This run uses the IHP SG13G2 PDK with a modified .lib file. The gates' delay, capacitance and power values were changed, so the results differ from those of the original IHP SG13G2. The other PDK files (.lef, .gds, wire RC) are unchanged.

===== src/rtl/req_ack_sink_fifo.sv =====
// req_ack_sink_fifo: consumer for a req/ack byte stream. Answers each request
// with ack after a programmable delay, stores every accepted byte in a small
// FIFO and re-presents it on a valid/ready output stream. ack is withheld
// whenever the FIFO could not take the next byte.
module req_ack_sink_fifo #(
    parameter int DATA_WIDTH = 8,
    parameter int DEPTH      = 4,
    parameter int ACK_DELAY  = 1,
    parameter int CNT_WIDTH  = 16
) (
    input  logic                    clk,
    input  logic                    rst,
    input  logic                    req,
    input  logic [DATA_WIDTH-1:0]   data,
    output logic                    ack,
    output logic                    out_valid,
    input  logic                    out_ready,
    output logic [DATA_WIDTH-1:0]   out_data,
    output logic [$clog2(DEPTH):0]  level,
    output logic [CNT_WIDTH-1:0]    xfer_count
);

    localparam int PTR_W = $clog2(DEPTH);
    localparam int LVL_W = PTR_W + 1;
    localparam logic [LVL_W-1:0] FULL_LEVEL = LVL_W'(DEPTH);
    // Delay counter preload: DELAY lasts ACK_DELAY-1 posedges before ACK.
    localparam logic [3:0] DCNT_INIT = (ACK_DELAY >= 2) ? 4'(ACK_DELAY - 2) : 4'd0;

    typedef enum logic [1:0] {
        IDLE,
        DELAY,
        ACK
    } state_t;

    state_t                 state;
    state_t                 state_next;
    logic [3:0]             dcnt;
    logic [3:0]             dcnt_next;
    logic [PTR_W-1:0]       wr_ptr;
    logic [PTR_W-1:0]       rd_ptr;
    logic [LVL_W-1:0]       level_next;
    logic                   push;
    logic                   pop;
    logic [DATA_WIDTH-1:0]  mem [DEPTH];

    assign push      = (state == ACK) && req;
    assign out_valid = (level != '0);
    assign pop       = out_valid && out_ready;
    assign out_data  = mem[rd_ptr];

    // Occupancy after this edge; a same-cycle pop makes room for a push.
    always_comb begin
        level_next = level + LVL_W'(push) - LVL_W'(pop);
    end

    // Handshake FSM: only enter or stay in ACK when the next push will fit.
    always_comb begin
        state_next = state;
        dcnt_next  = dcnt;
        case (state)
            IDLE: begin
                if (req && (level_next < FULL_LEVEL)) begin
                    if (ACK_DELAY == 1) begin
                        state_next = ACK;
                    end else begin
                        state_next = DELAY;
                        dcnt_next  = DCNT_INIT;
                    end
                end
            end
            DELAY: begin
                if (!req) begin
                    state_next = IDLE;
                end else if (dcnt == 4'd0) begin
                    state_next = ACK;
                end else begin
                    dcnt_next = dcnt - 4'd1;
                end
            end
            ACK: begin
                if (!req || (level_next == FULL_LEVEL)) begin
                    state_next = IDLE;
                end
            end
            default: begin
                state_next = IDLE;
            end
        endcase
    end

    // State register; ack gets its own flop so the BFM sees a clean output.
    always_ff @(posedge clk or posedge rst) begin
        if (rst) begin
            state <= IDLE;
            dcnt  <= 4'd0;
            ack   <= 1'b0;
        end else begin
            state <= state_next;
            dcnt  <= dcnt_next;
            ack   <= (state_next == ACK);
        end
    end

    // FIFO bookkeeping: pointers wrap freely, level tells full from empty.
    always_ff @(posedge clk or posedge rst) begin
        if (rst) begin
            wr_ptr     <= '0;
            rd_ptr     <= '0;
            level      <= '0;
            xfer_count <= '0;
        end else begin
            if (push) begin
                wr_ptr     <= wr_ptr + PTR_W'(1);
                xfer_count <= xfer_count + CNT_WIDTH'(1);
            end
            if (pop) begin
                rd_ptr <= rd_ptr + PTR_W'(1);
            end
            level <= level_next;
        end
    end

    // Storage array; contents need no reset because level gates visibility.
    always_ff @(posedge clk) begin
        if (push) begin
            mem[wr_ptr] <= data;
        end
    end

    // The FSM must never let a push land on a full FIFO.
    a_no_push_when_full: assert property (
        @(posedge clk) disable iff (rst) !(push && (level == FULL_LEVEL))
    );

endmodule


===== config.mk =====
export PLATFORM = ihp-sg13g2
export DESIGN_NAME = req_ack_sink_fifo
export DESIGN_NICKNAME = d
export VERILOG_FILES = /design/src/rtl/req_ack_sink_fifo.sv
export SDC_FILE = /design/constraint.sdc
export NUM_CORES = 1
export LEC_CHECK = 0
export BUFFER_PORTS_ARGS = -buffer_cell sg13g2_buf_1
export CELL_PAD_IN_SITES_DETAIL_PLACEMENT = 2
export CELL_PAD_IN_SITES_GLOBAL_PLACEMENT = 2
export CORE_MARGIN = 22
export CORE_UTILIZATION = 30
export DETAILED_ROUTE_END_ITERATION = 8
export GPL_TIMING_DRIVEN = 1
export LIB_FILES = /design/modified/sg13g2_stdcell_typ_1p20V_25C.lib
export PLACE_DENSITY = 0.71
export SYNTH_ARGS = -nofsm -noshare
export SYNTH_HDL_FRONTEND = slang
export SYNTH_SLANG_ARGS = --single-unit

===== constraint.sdc =====
create_clock -name clk -period 1.6 [get_ports clk]
set_input_delay 0.08 -clock clk [delete_from_list [all_inputs] [get_ports clk]]
set_output_delay 0.08 -clock clk [all_outputs]
set_load 0.01 [all_outputs]

===== ihp-sg13g2_excerpts/config.mk =====
# Excerpt of ihp-sg13g2/config.mk
# A value set with ?= is a default, which the design's own settings replace.
export DONT_USE_CELLS += \
sg13g2_lgcp_1 \
sg13g2_sighold \
sg13g2_slgcp_1 \
sg13g2_dfrbp_2
export IO_PLACER_V ?= Metal2
export IO_PLACER_H ?= Metal3
export CORE_MARGIN ?= 17.5
export PLACE_DENSITY ?= 0.65
export MIN_ROUTING_LAYER    ?= Metal2
export MAX_ROUTING_LAYER    ?= Metal5

===== ihp-sg13g2_excerpts/tech.lef =====
# Excerpt of ihp-sg13g2/lef/sg13g2_tech.lef
LAYER Metal1
  TYPE ROUTING ;
  DIRECTION HORIZONTAL ;
  PITCH 0.42 ;
  WIDTH 0.16 ;
END Metal1
LAYER Metal2
  TYPE ROUTING ;
  DIRECTION VERTICAL ;
  PITCH 0.48 ;
  WIDTH 0.20 ;
END Metal2
LAYER Metal3
  TYPE ROUTING ;
  DIRECTION HORIZONTAL ;
  PITCH 0.42 ;
  WIDTH 0.20 ;
END Metal3
LAYER Metal4
  TYPE ROUTING ;
  DIRECTION VERTICAL ;
  PITCH 0.48 ;
  WIDTH 0.20 ;
END Metal4
LAYER Metal5
  TYPE ROUTING ;
  DIRECTION HORIZONTAL ;
  PITCH 0.42 ;
  WIDTH 0.20 ;
END Metal5
# Excerpt of ihp-sg13g2/lef/sg13g2_stdcell.lef
SITE CoreSite
  CLASS CORE ;
  SIZE 0.48 BY 3.78 ;
END CoreSite

===== ihp-sg13g2_excerpts/setRC.tcl =====
# Excerpt of ihp-sg13g2/setRC.tcl
# Resistance in kohm and capacitance in pF, per um of wire. Final timing uses extracted values instead.
set_layer_rc -layer Metal2 -resistance 2.53519E-03 -capacitance 1.69121E-04
set_layer_rc -layer Metal3 -resistance 1.54329E-03 -capacitance 1.82832E-04
set_layer_rc -layer Metal4 -resistance 6.31424E-04 -capacitance 1.66454E-04
set_layer_rc -layer Metal5 -resistance 6.84051E-04 -capacitance 8.57431E-05
set_wire_rc -signal -resistance 2.07259E-03 -capacitance 1.73072E-04
set_wire_rc -clock -resistance 2.48603E-03 -capacitance 1.44812E-04

===== ihp-sg13g2_excerpts/modified/cells.lib =====
/* modified .lib: these are not the original PDK's values */
/* An excerpt, not the whole library; the values are the modified ones that the flow read. Cells:
   for some kinds of gate, the type with the most instances after synthesis of run 1. It also covers
   part of the worst setup path after synthesis of run 1. Delay tables are given for some arcs of
   that path, cut to the rows and columns near its slews and loads. Where several tables fit an
   arc's edges, the slowest sets its delay; tables that set no delay on this path are left out.
   Further tables are examples, with their first few index points only. Everything else is left out.
   */
/* /design/modified/sg13g2_stdcell_typ_1p20V_25C.lib (modified) */
library (sg13g2_stdcell_typ_1p20V_25C) {
  delay_model : table_lookup;
  capacitive_load_unit (1,pf);
  leakage_power_unit : "1pW";
  time_unit : "1ns";
  voltage_unit : "1V";
  nom_voltage : 1.2;
  power_lut_template (POWER_7x7ds1) {
    variable_1 : input_transition_time;
    variable_2 : total_output_net_capacitance;
  }
  lu_table_template (TIMING_DELAY_7x7ds1) {
    variable_1 : input_net_transition;
    variable_2 : total_output_net_capacitance;
  }
  power_lut_template (passive_POWER_7x1ds1) {
    variable_1 : input_transition_time;
  }
  cell (sg13g2_a21oi_1) {
    area : 9.072;
    cell_leakage_power : 165.992;
    pin (Y) {
      direction : "output";
      function : "!((A1*A2)+B1)";
      timing () {
        related_pin : "A1";
        timing_sense : negative_unate;
        timing_type : combinational;
        cell_rise (TIMING_DELAY_7x7ds1) {
          index_1 ("0.0186, 0.0966");
          index_2 ("0.001, 0.0234, 0.039");
          values ( \
            "0.055354, 0.21087, 0.317108", \
            "0.0857244, 0.249171, 0.35591" \
          );
        }
      }
    }
    pin (A1) {
      direction : "input";
      capacitance : 0.00204947;
    }
    pin (A2) {
      direction : "input";
      capacitance : 0.00207365;
    }
    pin (B1) {
      direction : "input";
      capacitance : 0.00195724;
    }
  }
  cell (sg13g2_and2_1) {
    area : 9.072;
    pin (X) {
      direction : "output";
      function : "(A*B)";
      timing () {
        related_pin : "B";
        timing_sense : positive_unate;
        timing_type : combinational;
        cell_rise (TIMING_DELAY_7x7ds1) {
          index_1 ("0.174, 0.3294, 0.6408");
          index_2 ("0.001, 0.0234");
          values ( \
            "0.18429, 0.290535", \
            "0.229896, 0.339927", \
            "0.292343, 0.413979" \
          );
        }
      }
    }
    pin (A) {
      direction : "input";
      capacitance : 0.00175437;
    }
    pin (B) {
      direction : "input";
      capacitance : 0.00174992;
    }
  }
  cell (sg13g2_and3_2) {
    area : 12.7008;
    cell_leakage_power : 361.002;
    pin (X) {
      direction : "output";
      function : "(A*B*C)";
    }
    pin (A) {
      direction : "input";
      capacitance : 0.00176258;
    }
    pin (B) {
      direction : "input";
      capacitance : 0.00174153;
    }
    pin (C) {
      direction : "input";
      capacitance : 0.00174421;
    }
  }
  cell (sg13g2_buf_2) {
    area : 9.072;
    cell_leakage_power : 196.069;
    pin (X) {
      direction : "output";
      function : "A";
      timing () {
        related_pin : "A";
        timing_sense : positive_unate;
        timing_type : combinational;
        cell_rise (TIMING_DELAY_7x7ds1) {
          index_1 ("0.0186, 0.0966");
          index_2 ("0.001, 0.0468");
          values ( \
            "0.09027, 0.203185", \
            "0.150549, 0.265204" \
          );
        }
      }
    }
    pin (A) {
      direction : "input";
      capacitance : 0.00235733;
    }
  }
  cell (sg13g2_dfrbpq_1) {
    area : 48.9888;
    cell_leakage_power : 643.25;
    pin (Q) {
      direction : "output";
      function : "IQ";
      timing () {
        related_pin : "CLK";
        timing_sense : non_unate;
        timing_type : rising_edge;
        cell_rise (TIMING_DELAY_7x7ds1) {
          index_1 ("0.0186, 0.0966");
          index_2 ("0.0234, 0.039");
          values ( \
            "0.296885, 0.354928", \
            "0.348001, 0.4062" \
          );
        }
      }
    }
    pin (CLK) {
      direction : "input";
      capacitance : 0.00199417;
      internal_power () {
        rise_power (passive_POWER_7x1ds1) {
          index_1 ("0.0186, 0.0966");
          values ( \
            "0.0111573, 0.0107671" \
          );
        }
      }
    }
    pin (D) {
      direction : "input";
      capacitance : 0.00102213;
    }
    pin (RESET_B) {
      direction : "input";
      capacitance : 0.0036624;
    }
    ff (IQ,IQN) {
      clear : "RESET_B'";
      clocked_on : "CLK";
      next_state : "D";
    }
  }
  cell (sg13g2_inv_1) {
    area : 5.4432;
    cell_leakage_power : 71.1936;
    pin (Y) {
      direction : "output";
      function : "!(A)";
      timing () {
        related_pin : "A";
        timing_sense : negative_unate;
        timing_type : combinational;
        cell_rise (TIMING_DELAY_7x7ds1) {
          index_1 ("0.0186, 0.0966");
          index_2 ("0.001, 0.0234");
          values ( \
            "0.0351656, 0.145174", \
            "0.0681151, 0.217818" \
          );
        }
      }
    }
    pin (A) {
      direction : "input";
      capacitance : 0.00186384;
    }
  }
  cell (sg13g2_mux2_1) {
    area : 18.144;
    cell_leakage_power : 197.071;
    pin (X) {
      direction : "output";
      function : "(!S*A0)+(S*A1)";
      timing () {
        related_pin : "A0";
        timing_sense : positive_unate;
        timing_type : combinational;
        cell_rise (TIMING_DELAY_7x7ds1) {
          index_1 ("0.0186, 0.0966, 0.174");
          index_2 ("0.001, 0.0234, 0.039");
          values ( \
            "0.130641, 0.247419, 0.320821", \
            "0.189366, 0.306694, 0.380256", \
            "0.229328, 0.348133, 0.421932" \
          );
        }
      }
      internal_power () {
        related_pin : "S";
        rise_power (POWER_7x7ds1) {
          index_1 ("0.0186, 0.0966, 0.174");
          index_2 ("0.001, 0.0234");
          values ( \
            "0.0150674, 0.0156992", \
            "0.0149158, 0.0155156", \
            "0.014864, 0.0153463" \
          );
        }
      }
    }
    pin (A0) {
      direction : "input";
      capacitance : 0.00241908;
    }
    pin (A1) {
      direction : "input";
      capacitance : 0.00250961;
    }
    pin (S) {
      direction : "input";
      capacitance : 0.00439377;
    }
  }
  cell (sg13g2_nand3_1) {
    area : 9.072;
    cell_leakage_power : 115.084;
    pin (Y) {
      direction : "output";
      function : "!(A*B*C)";
    }
    pin (A) {
      direction : "input";
      capacitance : 0.00264939;
    }
    pin (B) {
      direction : "input";
      capacitance : 0.00276873;
    }
    pin (C) {
      direction : "input";
      capacitance : 0.00274084;
    }
  }
  cell (sg13g2_nand3b_1) {
    area : 12.7008;
    pin (Y) {
      direction : "output";
      function : "!(!A_N*B*C)";
      timing () {
        related_pin : "B";
        timing_sense : negative_unate;
        timing_type : combinational;
        cell_fall (TIMING_DELAY_7x7ds1) {
          index_1 ("0.0966, 0.174, 0.3294");
          index_2 ("0.001, 0.0234, 0.039");
          values ( \
            "0.0923718, 0.25757, 0.364489", \
            "0.111738, 0.293026, 0.401915", \
            "0.138267, 0.354221, 0.471364" \
          );
        }
      }
    }
    pin (A_N) {
      direction : "input";
      capacitance : 0.00204476;
    }
    pin (B) {
      direction : "input";
      capacitance : 0.00273524;
    }
    pin (C) {
      direction : "input";
      capacitance : 0.00275065;
    }
  }
  cell (sg13g2_nor2_1) {
    area : 7.2576;
    cell_leakage_power : 83.7527;
    pin (Y) {
      direction : "output";
      function : "!(A+B)";
    }
    pin (A) {
      direction : "input";
      capacitance : 0.00291905;
    }
    pin (B) {
      direction : "input";
      capacitance : 0.0028023;
    }
  }
  cell (sg13g2_nor4_2) {
    area : 21.7728;
    pin (Y) {
      direction : "output";
      function : "!(A+B+C+D)";
      timing () {
        related_pin : "C";
        timing_sense : negative_unate;
        timing_type : combinational;
        cell_rise (TIMING_DELAY_7x7ds1) {
          index_1 ("0.0966, 0.174, 0.3294");
          index_2 ("0.001, 0.0468, 0.078");
          values ( \
            "0.114013, 0.388703, 0.571853", \
            "0.129769, 0.412748, 0.596134", \
            "0.152368, 0.46147, 0.646578" \
          );
        }
      }
    }
    pin (A) {
      direction : "input";
      capacitance : 0.00552852;
    }
    pin (B) {
      direction : "input";
      capacitance : 0.00548847;
    }
    pin (C) {
      direction : "input";
      capacitance : 0.00544518;
    }
    pin (D) {
      direction : "input";
      capacitance : 0.00531261;
    }
  }
  cell (sg13g2_o21ai_1) {
    area : 9.072;
    cell_leakage_power : 181.095;
    pin (Y) {
      direction : "output";
      function : "!((A1+A2)*B1)";
      timing () {
        related_pin : "A1";
        timing_sense : negative_unate;
        timing_type : combinational;
        cell_rise (TIMING_DELAY_7x7ds1) {
          index_1 ("0.0186, 0.0966, 0.174");
          index_2 ("0.001, 0.0234");
          values ( \
            "0.10962, 0.366748", \
            "0.156371, 0.419892", \
            "0.18677, 0.465375" \
          );
        }
      }
    }
    pin (A1) {
      direction : "input";
      capacitance : 0.00232637;
    }
    pin (A2) {
      direction : "input";
      capacitance : 0.00230501;
    }
    pin (B1) {
      direction : "input";
      capacitance : 0.00221464;
    }
  }
  cell (sg13g2_tiehi) {
    area : 7.2576;
    cell_leakage_power : 89.4218;
    pin (L_HI) {
      direction : "output";
      function : "1";
    }
  }
  cell (sg13g2_xnor2_1) {
    area : 14.5152;
    cell_leakage_power : 212.296;
    pin (Y) {
      direction : "output";
      function : "!(A^B)";
      timing () {
        related_pin : "B";
        timing_sense : positive_unate;
        timing_type : combinational;
        when : "A";
        cell_fall (TIMING_DELAY_7x7ds1) {
          index_1 ("0.0966, 0.174");
          index_2 ("0.001, 0.0234, 0.039");
          values ( \
            "0.106037, 0.201573, 0.266692", \
            "0.127243, 0.223959, 0.289056" \
          );
        }
      }
      internal_power () {
        related_pin : "B";
        rise_power (POWER_7x7ds1) {
          index_1 ("0.0186, 0.0966");
          index_2 ("0.001, 0.0234, 0.039");
          values ( \
            "0.0108979, 0.0108526, 0.0106053", \
            "0.0104359, 0.0106519, 0.0105994" \
          );
        }
      }
    }
    pin (A) {
      direction : "input";
      capacitance : 0.00539692;
    }
    pin (B) {
      direction : "input";
      capacitance : 0.00488478;
    }
  }
}

# results with the modified .lib
# After elaboration in Yosys (flattened, before gate mapping)
# Memory sizes are Yosys's and may differ from the RTL's.
# Index checks and enable logic that the tools add are counted.
# totals
ff_bits,30
mem_bits_rw,32
inputBits,12
output_inout_bits,29
wordCells,36
mem_count,1
# memory_table
name,words,width,read_ports,rd_ports_with_merged_regs,wr,line,text
mem,4,8,1,0,1,44,logic [DATA_WIDTH-1:0] mem [DEPTH];
# op_classes
n_addsub,6
n_lt_le_gt_ge,1
n_eq_ne,4
muxes,7
bitwise_logic,1
n_reduce_logical,9
# op_table
operator,n
$add A16 B1 Y16 const B,1
$mux W2,4
$pmux W2 S3,1
$add A2 B1 Y2 const B,2
$eq A2 B2 Y1 const B,2
$logic_not A4 Y1,1
$sub A4 B1 Y4 const B,1
$add A3 B1 Y3,1
$eq A3 B3 Y1 const B,1
$logic_and A1 B1 Y1,3
$lt A3 B3 Y1 const B,1
$reduce_and A3 Y1,1
$reduce_bool A3 Y1,1
$sub A3 B1 Y3,1
$eq A2 B1 Y1 const B,1
$logic_not A2 Y1,1
$mux W1,2
$logic_not A1 Y1,1
$logic_or A1 B1 Y1,1
$not A1 Y1,1

# Depth between registers and ports, before layout
# Gate-level depths: netlist of run 1.
# depth
depth_word,9
mapped_depth,6

# Worst setup path before layout of run 1
# OpenSTA, ideal clock, no wires.
# synth_timing
kind,register -> register
from,"register, netlist name ack"
to,register xfer_count[14]
setup_time_ns,0.166
arrival_time_ns,1.282
required_ns,1.434
setup_slack_ns,0.152
stages_incl_launch_ff,7
synth_period_minus_slack_ns,1.448
path_cell_list,dfrbpq_1 -> nand3b_1 -> nor4_2 -> and2_1 -> buf_2 -> nand4_1 -> xnor2_1
# synth_rtl
element,line,text
to (signal assigned),114,xfer_count <= xfer_count + CNT_WIDTH'(1);
to (decl),20,output logic [CNT_WIDTH-1:0] xfer_count

# Worst setup path in the final report of run 1
# layout_timing
from,register rd_ptr[0]
to,output port out_data[6]
# layout_between
elab_chain_len,1
# layout_rtl
element,line,text
from (decl),40,logic [PTR_W-1:0] rd_ptr;
from (signal assigned),117,rd_ptr <= rd_ptr + PTR_W'(1);
$mem_v2 Z4 W8,n/a,
to (decl),18,"output logic [DATA_WIDTH-1:0] out_data,"
# No other way between the ends.

# The excerpt's cells in the synthesized netlist of run 1
# synth_cell_usage
lib_cell,n,total_area_um2
dfrbpq_1,61,2988.3
mux2_1,33,598.8
xnor2_1,18,261.3
nand3_1,8,72.6
o21ai_1,7,63.5
inv_1,7,38.1
nor2_1,6,43.5
nand3b_1,4,50.8
a21oi_1,2,18.1
buf_2,2,18.1
nor4_2,1,21.8
and3_2,1,12.7
and2_1,1,9.1
tiehi,1,7.3
other types (14),45,684.0
total,197,4888.0

# Cell delays on the worst setup path before layout of run 1
# OpenSTA, ideal clock, no wires.
# synth_path_start
kind,register -> register
launch_clk_at_ns,0.0000
# synth_path_arcs
lib_cell,arc,edge_in_out,in_slew_ns,fanout,load_cap_pF,arc_delay_ns,t_out_ns
dfrbpq_1,CLK -> Q,rise -> rise,0.0000,8,0.0280,0.3017,0.3017
nand3b_1,B -> Y,rise -> fall,0.1627,2,0.0086,0.1697,0.4714
nor4_2,C -> Y,fall -> rise,0.1268,5,0.0154,0.2074,0.6789
and2_1,B -> X,rise -> rise,0.1956,1,0.0024,0.1973,0.8762
buf_2,A -> X,rise -> rise,0.0430,5,0.0163,0.1470,1.0232
nand4_1,C -> Y,rise -> fall,0.0732,1,0.0049,0.1464,1.1695
xnor2_1,B -> Y,fall -> fall,0.1203,1,0.0010,0.1127,1.2822
# synth_path_end
arrival_time_ns,1.2822
required_ns,1.4341
setup_slack_ns,0.1520

# results with the modified .lib
==> results of run 1 <==
cell families (layout without fill, tap and decap cells):
group,after synthesis,in the layout
flip-flops,61,61
AO/OA/AOI/OAI,11,11
buffers and inverters,11,94
AND/OR/NAND/NOR,50,50
XOR/XNOR,22,22
other,1,32
multiplexers,41,41
layer usage:
layer	routed length [um]	GRT usage (%)	up-vias
Metal1	-	-	954
Metal2	4569	10.36	761
Metal3	3951	7.312	0
Metal4	0	0	0
Metal5	0	0	-
worst max-delay path: stages (launching register included):
cell      delay, ns
dfrbpq_2       0.29
buf_16         0.16
mux4_1         0.40
buf_2          0.18
registers in the layout (all words and copies together) (netlist names):
name,count
level,3
mem,32
wr_ptr,2
xfer_count,16
rd_ptr,2
dcnt,4
state,1
ack,1
path summary, 6_finish.rpt:
kind / startpoint / to / slack [ns] / cells after the start
max: rd_ptr[0]$_DFFE_PP0P_ / out_data[6] / -0.05 / 3
min: xfer_count[15]$_DFFE_PP0P_ / xfer_count[15]$_DFFE_PP0P_ / 0.36 / 1
max reg2reg: ack$_DFF_PP0_ / mem[0][6]$_DFFE_PP_ / 0.13 / 5
min reg2reg: xfer_count[15]$_DFFE_PP0P_ / xfer_count[15]$_DFFE_PP0P_ / 0.36 / 1
max in group asynchronous: rst / xfer_count[11]$_DFFE_PP0P_ / 0.56 / 4
min in group asynchronous: rst / xfer_count[3]$_DFFE_PP0P_ / 0.61 / 3
where the power goes:
part / internal, W / total, W / switching [W]
Combinational: 0.00118 / 0.00161 / 0.000424
Sequential: 0.00284 / 0.00308 / 0.000246
Clock: 0.00105 / 0.00142 / 0.000368
Total: 0.00507 / 0.00611 / 0.00104
final cells by class:
class	count	area share, %
repair buffers	67	11.17
clock buffers	20	6.686
multi-input cells	124	29.41
tie cells	32	3.754
inverters	7	0.6158
flip-flops and latches	61	48.36
cell usage after synthesis:
master | n | area share [%]
nand3_1 | 8 | 1.5
buf_4 | 1 | 0.30
a22oi_1 | 1 | 0.22
nor2b_1 | 3 | 0.56
nor3_2 | 2 | 0.67
nand3b_1 | 4 | 1.0
inv_1 | 7 | 0.78
xnor2_1 | 18 | 5.3
nor4_1 | 1 | 0.22
and3_2 | 1 | 0.26
o21ai_1 | 7 | 1.3
nor2_1 | 6 | 0.89
dfrbpq_1 | 61 | 61
nand2b_1 | 6 | 1.1
xor2_1 | 4 | 1.2
buf_2 | 2 | 0.37
nor2_2 | 2 | 0.45
mux4_1 | 8 | 6.2
nor3_1 | 3 | 0.56
a21o_1 | 1 | 0.26
mux2_1 | 33 | 12
nand4_1 | 4 | 0.89
nor4_2 | 1 | 0.45
tiehi | 1 | 0.15
and2_1 | 1 | 0.19
nand2_1 | 8 | 1.2
buf_1 | 1 | 0.15
a21oi_1 | 2 | 0.37
metrics by stage:
step	worst slack, ns	instance area (um^2)	TNS, ns	total power [W]	util, %
after floorplan	0.1520	5113	0	0.004162	-
after global routing	-0.1767	6187	-1.300	0.006392	38.99
after global placement	0.1472	5518	0	0.004593	34.77
after CTS	-0.08701	6174	-0.5552	0.006189	38.91
final	-0.05133	6187	-0.2394	0.006110	38.99
after detailed placement	0.08439	5518	0	0.004627	34.77
what timing repair did:
action,4_1_cts,5_1_grt
setup endpoints to repair,8,25
hold buffers,11,0
gates resized for setup,13,2
cloned,0,0
endpoints found under the hold margin,43,0
setup buffers,1,1
pin swaps,0,1
==> results.json, run 1 <==
{
  "status": "finished, violations left",
  "failed_checks": "fanout limit, setup timing",
  "regArea_um2": 2992,
  "synth_area_per_cell_um2": 24.81,
  "timing.final.crit_share_pct": 103.2,
  "start_util_pct": 30.81,
  "fillers": 1001,
  "layout.cells.non_filler": 311,
  "drv_fanout": 1,
  "rows": 33,
  "n_antenna_cell": 0,
  "io_pins": 41,
  "dieArea_um2": 29460,
  "die_x_um": 171.6,
  "dpl.hpwl_um": 6247,
  "drt_iter0_markers": 71,
  "worst_slack_ns": -0.05133,
  "tightest_slew_ns": 0.2904,
  "die_h_um": 171.6,
  "grt_start_max_net_pins": 17,
  "ir_drop_v": 0.008720,
  "synth_seq_cells": 61,
  "worstPathRequired_ns": 1.52,
  "cp-start-kind": "flop",
  "crit_path_end_kind": "output port",
  "syn_area_um2": 4888,
  "yosysWarnings": 1,
  "drive_gt1_share_pct": 13.18,
  "critPathArrivalTime_ns": 1.57,
  "grt.overflow.total": 0,
  "timing_worst_setup_path_type": "flop to output port",
  "synthSimpleGateAreaFrac_pct": 9.948,
  "layout_common_cells": "dfrbpq_1 (59), buf_1 (45), mux2_1 (33)",
  "relSlewSlack_pct": 88.42,
  "synth_xor_xnor_area_share_pct": 6.533,
  "cts_htree_levels": 4,
  "grt_pass1_wl_um": 13690,
  "area_growth_pct": 26.58,
  "ant_nets": 0,
  "ys_types": 28,
  "path_clk_slew_ns": 0.05,
  "finalHoldViolations": 0,
  "taps": 0,
  "ys_seq_area_share_pct": 61.14,
  "drtPass1Iterations": 4,
  "setup_viol": 8,
  "wl_per_cell_um": 27.40,
  "cts_tree": "done",
  "grt_pass1_vias": 2051,
  "max_cap_violations": 0,
  "via_per_inst": 5.514,
  "numClockSinks": 61,
  "fin_skew_ns": 0.008991,
  "routabilityCongestion": 0.4970,
  "cts_buffers": 17,
  "clockRootBuffer": "buf_4",
  "coreArea_um2": 15870,
  "path_max_fanout": 8,
  "max_freq_mhz": 605.6,
  "final_common_cell": "dfrbpq_1",
  "numPlacedInstances": 278,
  "synth_comb_area_leader": "multiplexers",
  "synth_compound_area_share_pct": 2.152,
  "min_period_ns": 1.651,
  "syn-instance-count": 197,
  "p_leak_nw": 954.3,
  "io_buffers": 40,
  "yosys-mux-area-fraction_pct": 18.49,
  "grt_use_total_pct": 4.331,
  "antenna_found_initial": 0,
  "clk_path_buf_depth": 2,
  "maxSlewViolCount": 0,
  "layout.nets": 322,
  "clock_latency_ns": 0.55,
  "multi_input_area_um2": 1820,
  "powerDensity_nw_per_um2": 987.5,
  "rsz0062_at_grt": "yes",
  "hold_ws_ns": 0.3564,
  "hold_path_class": "flop to flop",
  "drcViolationCount": 0,
  "num_vias": 1715,
  "postRouteWirelength_um": 8520
}
Note: power is estimated with default switching activity, not from simulation.
==> run 2, diff against run 1 <==
- PLACE_DENSITY: 0.71 -> unset
- PLACE_DENSITY_LB_ADDON: unset -> 0.25
# results with the modified .lib
==> run 2 against run 1 <==
Compared with the run above: combinational power about the same; final cell count increased by 1.3%; sequential share of layout area is 0.14 points lower; clock skew shrank 0.0043 ns; clock power about the same; the run still ends with fanout limit, setup timing unresolved; non-clock buffer count grew 4; routed wire length shrank 0.26%; critical path depth unchanged; fmax is 0.86% lower; power grew 0.23%; worst setup slack worse by 0.014 ns; sequential power hardly changed.
==> results.json, run 2 (synthesis results as in run 1) <==
{
  "status": "finished, violations left",
  "failed_checks": "fanout limit, setup timing",
  "clk_path_buf_depth": 2,
  "grt_pass1_vias": 2050,
  "numClockSinks": 61,
  "n_antenna_cell": 0,
  "fin_skew_ns": 0.004725,
  "cts_tree": "done",
  "antenna_found_initial": 0,
  "swShare_pct": 17.06,
  "grt.overflow.total": 0,
  "power_switching_w": 0.001044,
  "p_leak_nw": 947.2,
  "die_x_um": 171.6,
  "layout_common_cells": "dfrbpq_1 (59), buf_1 (49), mux2_1 (33)",
  "numPlacedInstances": 280,
  "min_from": "xfer_count[15]$_DFFE_PP0P_",
  "via_per_inst": 5.476,
  "ff2ff_setup_slack_ns": 0.14,
  "die_h_um": 171.6,
  "post-place-ws_ns": 0.09678,
  "powerDensity_nw_per_um2": 986.9,
  "worstReg2RegStart": "ack$_DFF_PP0_",
  "path_max_fanout": 5,
  "seqPwrFrac_pct": 50.2,
  "largest_register_ffs": 32,
  "worst_slack_ns": -0.06566,
  "post-route-util_pct": 39.11,
  "p_clk_share_pct": 23.3,
  "r2r-end": "mem[2][5]$_DFFE_PP_",
  "grt_pass1_wl_um": 13390,
  "setup_viol": 8,
  "worstPathRequired_ns": 1.52,
  "hold_path_class": "flop to flop",
  "ir_drop_v": 0.006546,
  "ant_nets": 0,
  "grt_start_max_net_pins": 17,
  "rows": 33,
  "taps": 0,
  "rsz0062_at_grt": "yes",
  "routabilityCongestion": 0.4981,
  "cts_buffers": 17,
  "start_util_pct": 30.81,
  "reg_top3": "mem (32), xfer_count (16), dcnt (4)",
  "cp-start-kind": "flop",
  "layout.cells.non_filler": 315,
  "min_period_ns": 1.666,
  "holdPathStages": 1,
  "dieArea_um2": 29460,
  "num_vias": 1725,
  "cts_htree_levels": 4,
  "critPathArrivalTime_ns": 1.59,
  "timing_worst_setup_path_type": "flop to output port",
  "max_freq_mhz": 600.4,
  "drv_fanout": 1,
  "layout.nets": 326,
  "grt_use_total_pct": 4.314,
  "area_growth_pct": 26.95,
  "wl_per_cell_um": 26.98,
  "crit_start": "rd_ptr[0]$_DFFE_PP0P_",
  "coreArea_um2": 15870,
  "dpl.hpwl_um": 6326,
  "drtPass1Iterations": 3,
  "io_buffers": 40,
  "min_to": "xfer_count[15]$_DFFE_PP0P_",
  "timing.final.crit_share_pct": 104.1,
  "p_int_w": 0.005078,
  "reg2reg_depth": 5,
  "fillers": 1016,
  "crit_path_end_kind": "output port",
  "tightest_slew_ns": 0.3143,
  "drcViolationCount": 0,
  "clockRootBuffer": "buf_4",
  "path_clk_slew_ns": 0.05,
  "max_cap_violations": 0,
  "maxSlewViolCount": 0,
  "relSlewSlack_pct": 87.47,
  "final_common_cell": "dfrbpq_1",
  "top_register": "mem",
  "clock_latency_ns": 0.55,
  "finalHoldViolations": 0,
  "comb_power_share_pct": 26.5,
  "setup_tns_ns": -0.4277,
  "io_pins": 41,
  "drive_gt1_share_pct": 12.70,
  "drt_iter0_markers": 52,
  "postRouteWirelength_um": 8498
}
[run 2: layout make-up]
type,instances,area [um^2],share of cell area [%]
Timing Repair Buffer,71,713.1,11.49
Inverter,7,38.10,0.6140
Clock buffer,20,413.7,6.667
Tie cell,32,232.2,3.743
Sequential cell,61,2992,48.22
Multi-Input combinational cell,124,1816,29.27
[run 2: worst max-delay path, cell delays in order (launching register included)]
cell and delay [ns]:
dfrbpq_2 0.30, buf_8 0.18, mux4_1 0.39, buf_2 0.16
[run 2: worst max path at each step]
stage	end	cells after the start	slack, ns
4_1_cts	out_data[3]	3	-0.10
6_report	out_data[2]	3	-0.07
2_1_floorplan	xfer_count[14]$_DFFE_PP0P_	6	0.15
3_5_place_dp	xfer_count[14]$_DFFE_PP0P_	5	0.1
3_3_place_gp	mem[3][7]$_DFFE_PP_	5	0.11
5_1_grt	out_data[6]	3	-0.17
[run 2: metrics by stage]
step	power (W)	hold slack, ns	area, um^2
2_1_floorplan	0.004162	0.2202	5113
3_3_place_gp	0.004613	0.3372	5530
3_5_place_dp	0.004637	0.3398	5530
4_1_cts	0.006214	0.3623	6187
5_1_grt	0.006409	0.3976	6205
6_report	0.006124	0.3537	6205
[run 2: what timing repair did]
action                                  CTS  global route
setup buffers                             2             2
resized for setup                        11             2
cloned                                    0             0
hold buffers                             11             0
endpoints found under the setup margin    8            19
pin swaps                                 0             3
endpoints found under the hold margin    43             0
[run 2: power groups by stage]
stage | Combinational, W | Clock, W | Sequential (W)
floorplan | 0.00113 | 0 | 0.00304
global placement | 0.00149 | 0 | 0.00313
detailed placement | 0.00151 | 0 | 0.00313
CTS | 0.00166 | 0.00147 | 0.00309
global route | 0.00174 | 0.00153 | 0.00313
finish | 0.00162 | 0.00143 | 0.00308
[run 2: layer usage]
layer | wire length, um | track usage, % | share of wire (%) | vias to the layer above
Metal4 | 12 | 0 | 0.14 | 0
Metal3 | 3875 | 7.096 | 46 | 2
Metal2 | 4610 | 10.56 | 54 | 761
Metal1 | - | - | - | 962
Metal5 | 0 | 0 | 0 | -
==> run 3, diff against run 2 <==
- RECOVER_POWER: unset -> 100
# results with the modified .lib
==> run 3 against run 2 <==
Compared with the run above: the run still ends with fanout limit, setup timing unresolved; critical path depth did not move; final area fell by 0.44%; clock skew barely moved; sequential power barely moved; combinational power barely moved; worst setup slack got worse by 0.0012 ns; global-route usage did not move; power barely moved; routed wire length rose by 0.18%; register-to-register slack got worse by 0.05 ns.
==> results.json, run 3 (synthesis results as in run 1) <==
{
  "cts_buffers": 17,
  "timing.final.crit_share_pct": 104.2,
  "crit_slowest_cell": "mux4_1",
  "antenna_found_initial": 0,
  "postRouteWirelength_um": 8513,
  "clk_path_buf_depth": 2,
  "fin_skew_ns": 0.004970,
  "cts_tree": "done",
  "die_h_um": 171.6,
  "min_period_ns": 1.667,
  "rows": 33,
  "num_vias": 1730,
  "drcViolationCount": 0,
  "tightest_slew_ns": 0.3173,
  "routed.top_layer": "Metal4",
  "fin_area_um2": 6178,
  "reg2reg_depth": 5,
  "dpl.hpwl_um": 6326,
  "worst_slack_ns": -0.06685,
  "numClockSinks": 61,
  "die_x_um": 171.6,
  "drt-metal2-wl_um": 4613,
  "area_growth_pct": 26.39,
  "routabilityCongestion": 0.4981,
  "timing_worst_setup_path_type": "flop to output port",
  "grt_pass1_wl_um": 13390,
  "powerDensity_nw_per_um2": 990.3,
  "drv_fanout": 1,
  "failed_checks": "fanout limit, setup timing",
  "holdPathStages": 1,
  "drt_iter0_markers": 54,
  "start_util_pct": 30.81,
  "relSlewSlack_pct": 87.35,
  "rsz0062_at_grt": "yes",
  "ff2ff_setup_slack_ns": 0.09,
  "layout.cells.non_filler": 315,
  "reg_top3": "mem (32), xfer_count (16), dcnt (4)",
  "hold_path_class": "flop to flop",
  "maxSlewViolCount": 0,
  "drive_gt1_share_pct": 11.43,
  "n_antenna_cell": 0,
  "dr_wl_metal3_um": 3883,
  "path_clk_slew_ns": 0.05,
  "grt_start_max_net_pins": 17,
  "io_buffers": 40,
  "max_cap_violations": 0,
  "hold_ws_ns": 0.3537,
  "metal4WireLength_um": 16,
  "cp-start-kind": "flop",
  "min_from": "xfer_count[15]$_DFFE_PP0P_",
  "taps": 0,
  "largest_register_ffs": 32,
  "cts_htree_levels": 4,
  "via_per_inst": 5.492,
  "totalPowerFinal_w": 0.006118,
  "grt.overflow.total": 0,
  "ir_drop_v": 0.009785,
  "io_pins": 41,
  "worstReg2RegStart": "ack$_DFF_PP0_",
  "drtPass1Iterations": 4,
  "grt_use_total_pct": 4.314,
  "worstPathRequired_ns": 1.52,
  "slowest_delay_ns": 0.39,
  "setup_viol": 8,
  "wl_per_cell_um": 27.03,
  "layout.nets": 326,
  "crit_path_end_kind": "output port",
  "post-place-ws_ns": 0.09678,
  "top_register": "mem",
  "path_max_fanout": 5,
  "status": "finished, violations left",
  "numPlacedInstances": 280,
  "r2r-end": "mem[2][5]$_DFFE_PP_",
  "clockRootBuffer": "buf_4",
  "coreArea_um2": 15870,
  "dieArea_um2": 29460,
  "clock_latency_ns": 0.55,
  "p_leak_nw": 949.3,
  "ant_nets": 0,
  "finalHoldViolations": 0,
  "layout_common_cells": "dfrbpq_1 (59), buf_1 (50), mux2_1 (33)",
  "critPathArrivalTime_ns": 1.59,
  "grt_pass1_vias": 2050,
  "placement.cell_area_um2": 5530,
  "max_freq_mhz": 599.9,
  "min_to": "xfer_count[15]$_DFFE_PP0P_",
  "crit_chain": "buf_8, mux4_1, buf_2",
  "final_common_cell": "dfrbpq_1"
}
## run 3: critical path: cells and delay by family (launching register included)
family	cells	cell delay, ns
mux	1	0.39
buf+inv	2	0.34
flops	1	0.30
## run 3: routing by layer
metal   GRT usage, %  up-vias
Metal5             0        -
Metal3         7.096        4
Metal4             0        0
Metal1             -      962
Metal2         10.56      764
## run 3: per-stage QoR
step,setup TNS [ns],utilization (%)
2_1_floorplan,0,-
3_3_place_gp,0,34.85
3_5_place_dp,0,34.85
4_1_cts,-0.7092,38.99
5_1_grt,-1.917,38.94
6_report,-0.4371,38.94
## run 3: how the worst max path moves through the flow
stage	startpoint	to	slack, ns	depth (start not counted)
3_3_place_gp	req	mem[3][7]$_DFFE_PP_	0.11	5
2_1_floorplan	ack$_DFF_PP0_	xfer_count[14]$_DFFE_PP0P_	0.15	6
5_1_grt	rd_ptr[0]$_DFFE_PP0P_	out_data[6]	-0.17	3
3_5_place_dp	ack$_DFF_PP0_	xfer_count[14]$_DFFE_PP0P_	0.1	5
4_1_cts	rd_ptr[0]$_DFFE_PP0P_	out_data[3]	-0.10	3
6_report	rd_ptr[0]$_DFFE_PP0P_	out_data[2]	-0.07	3
## run 3: power breakdown
part / internal (W) / switching (W)
Sequential: 0.00284 / 0.000234
Clock: 0.00105 / 0.000376
Combinational: 0.00119 / 0.000430
Total: 0.00508 / 0.00104
## run 3: final cells by class
| type | count | area (um^2) |
|---|---|---|
| Timing Repair Buffer | 71 | 711.2 |
| Sequential cell | 61 | 2992 |
| Clock buffer | 20 | 413.7 |
| Fill cell | 1019 | 9689 |
| Tie cell | 32 | 232.2 |
| Inverter | 7 | 38.10 |
| Multi-Input combinational cell | 124 | 1791 |
## run 3: timing repair
item                                    in CTS  in global routing
gates resized for setup                     11                  2
endpoints found under the hold margin       43                  0
hold buffers                                11                  0
endpoints found under the setup margin       8                 19
pin swaps                                    0                  3
setup buffers                                2                  2
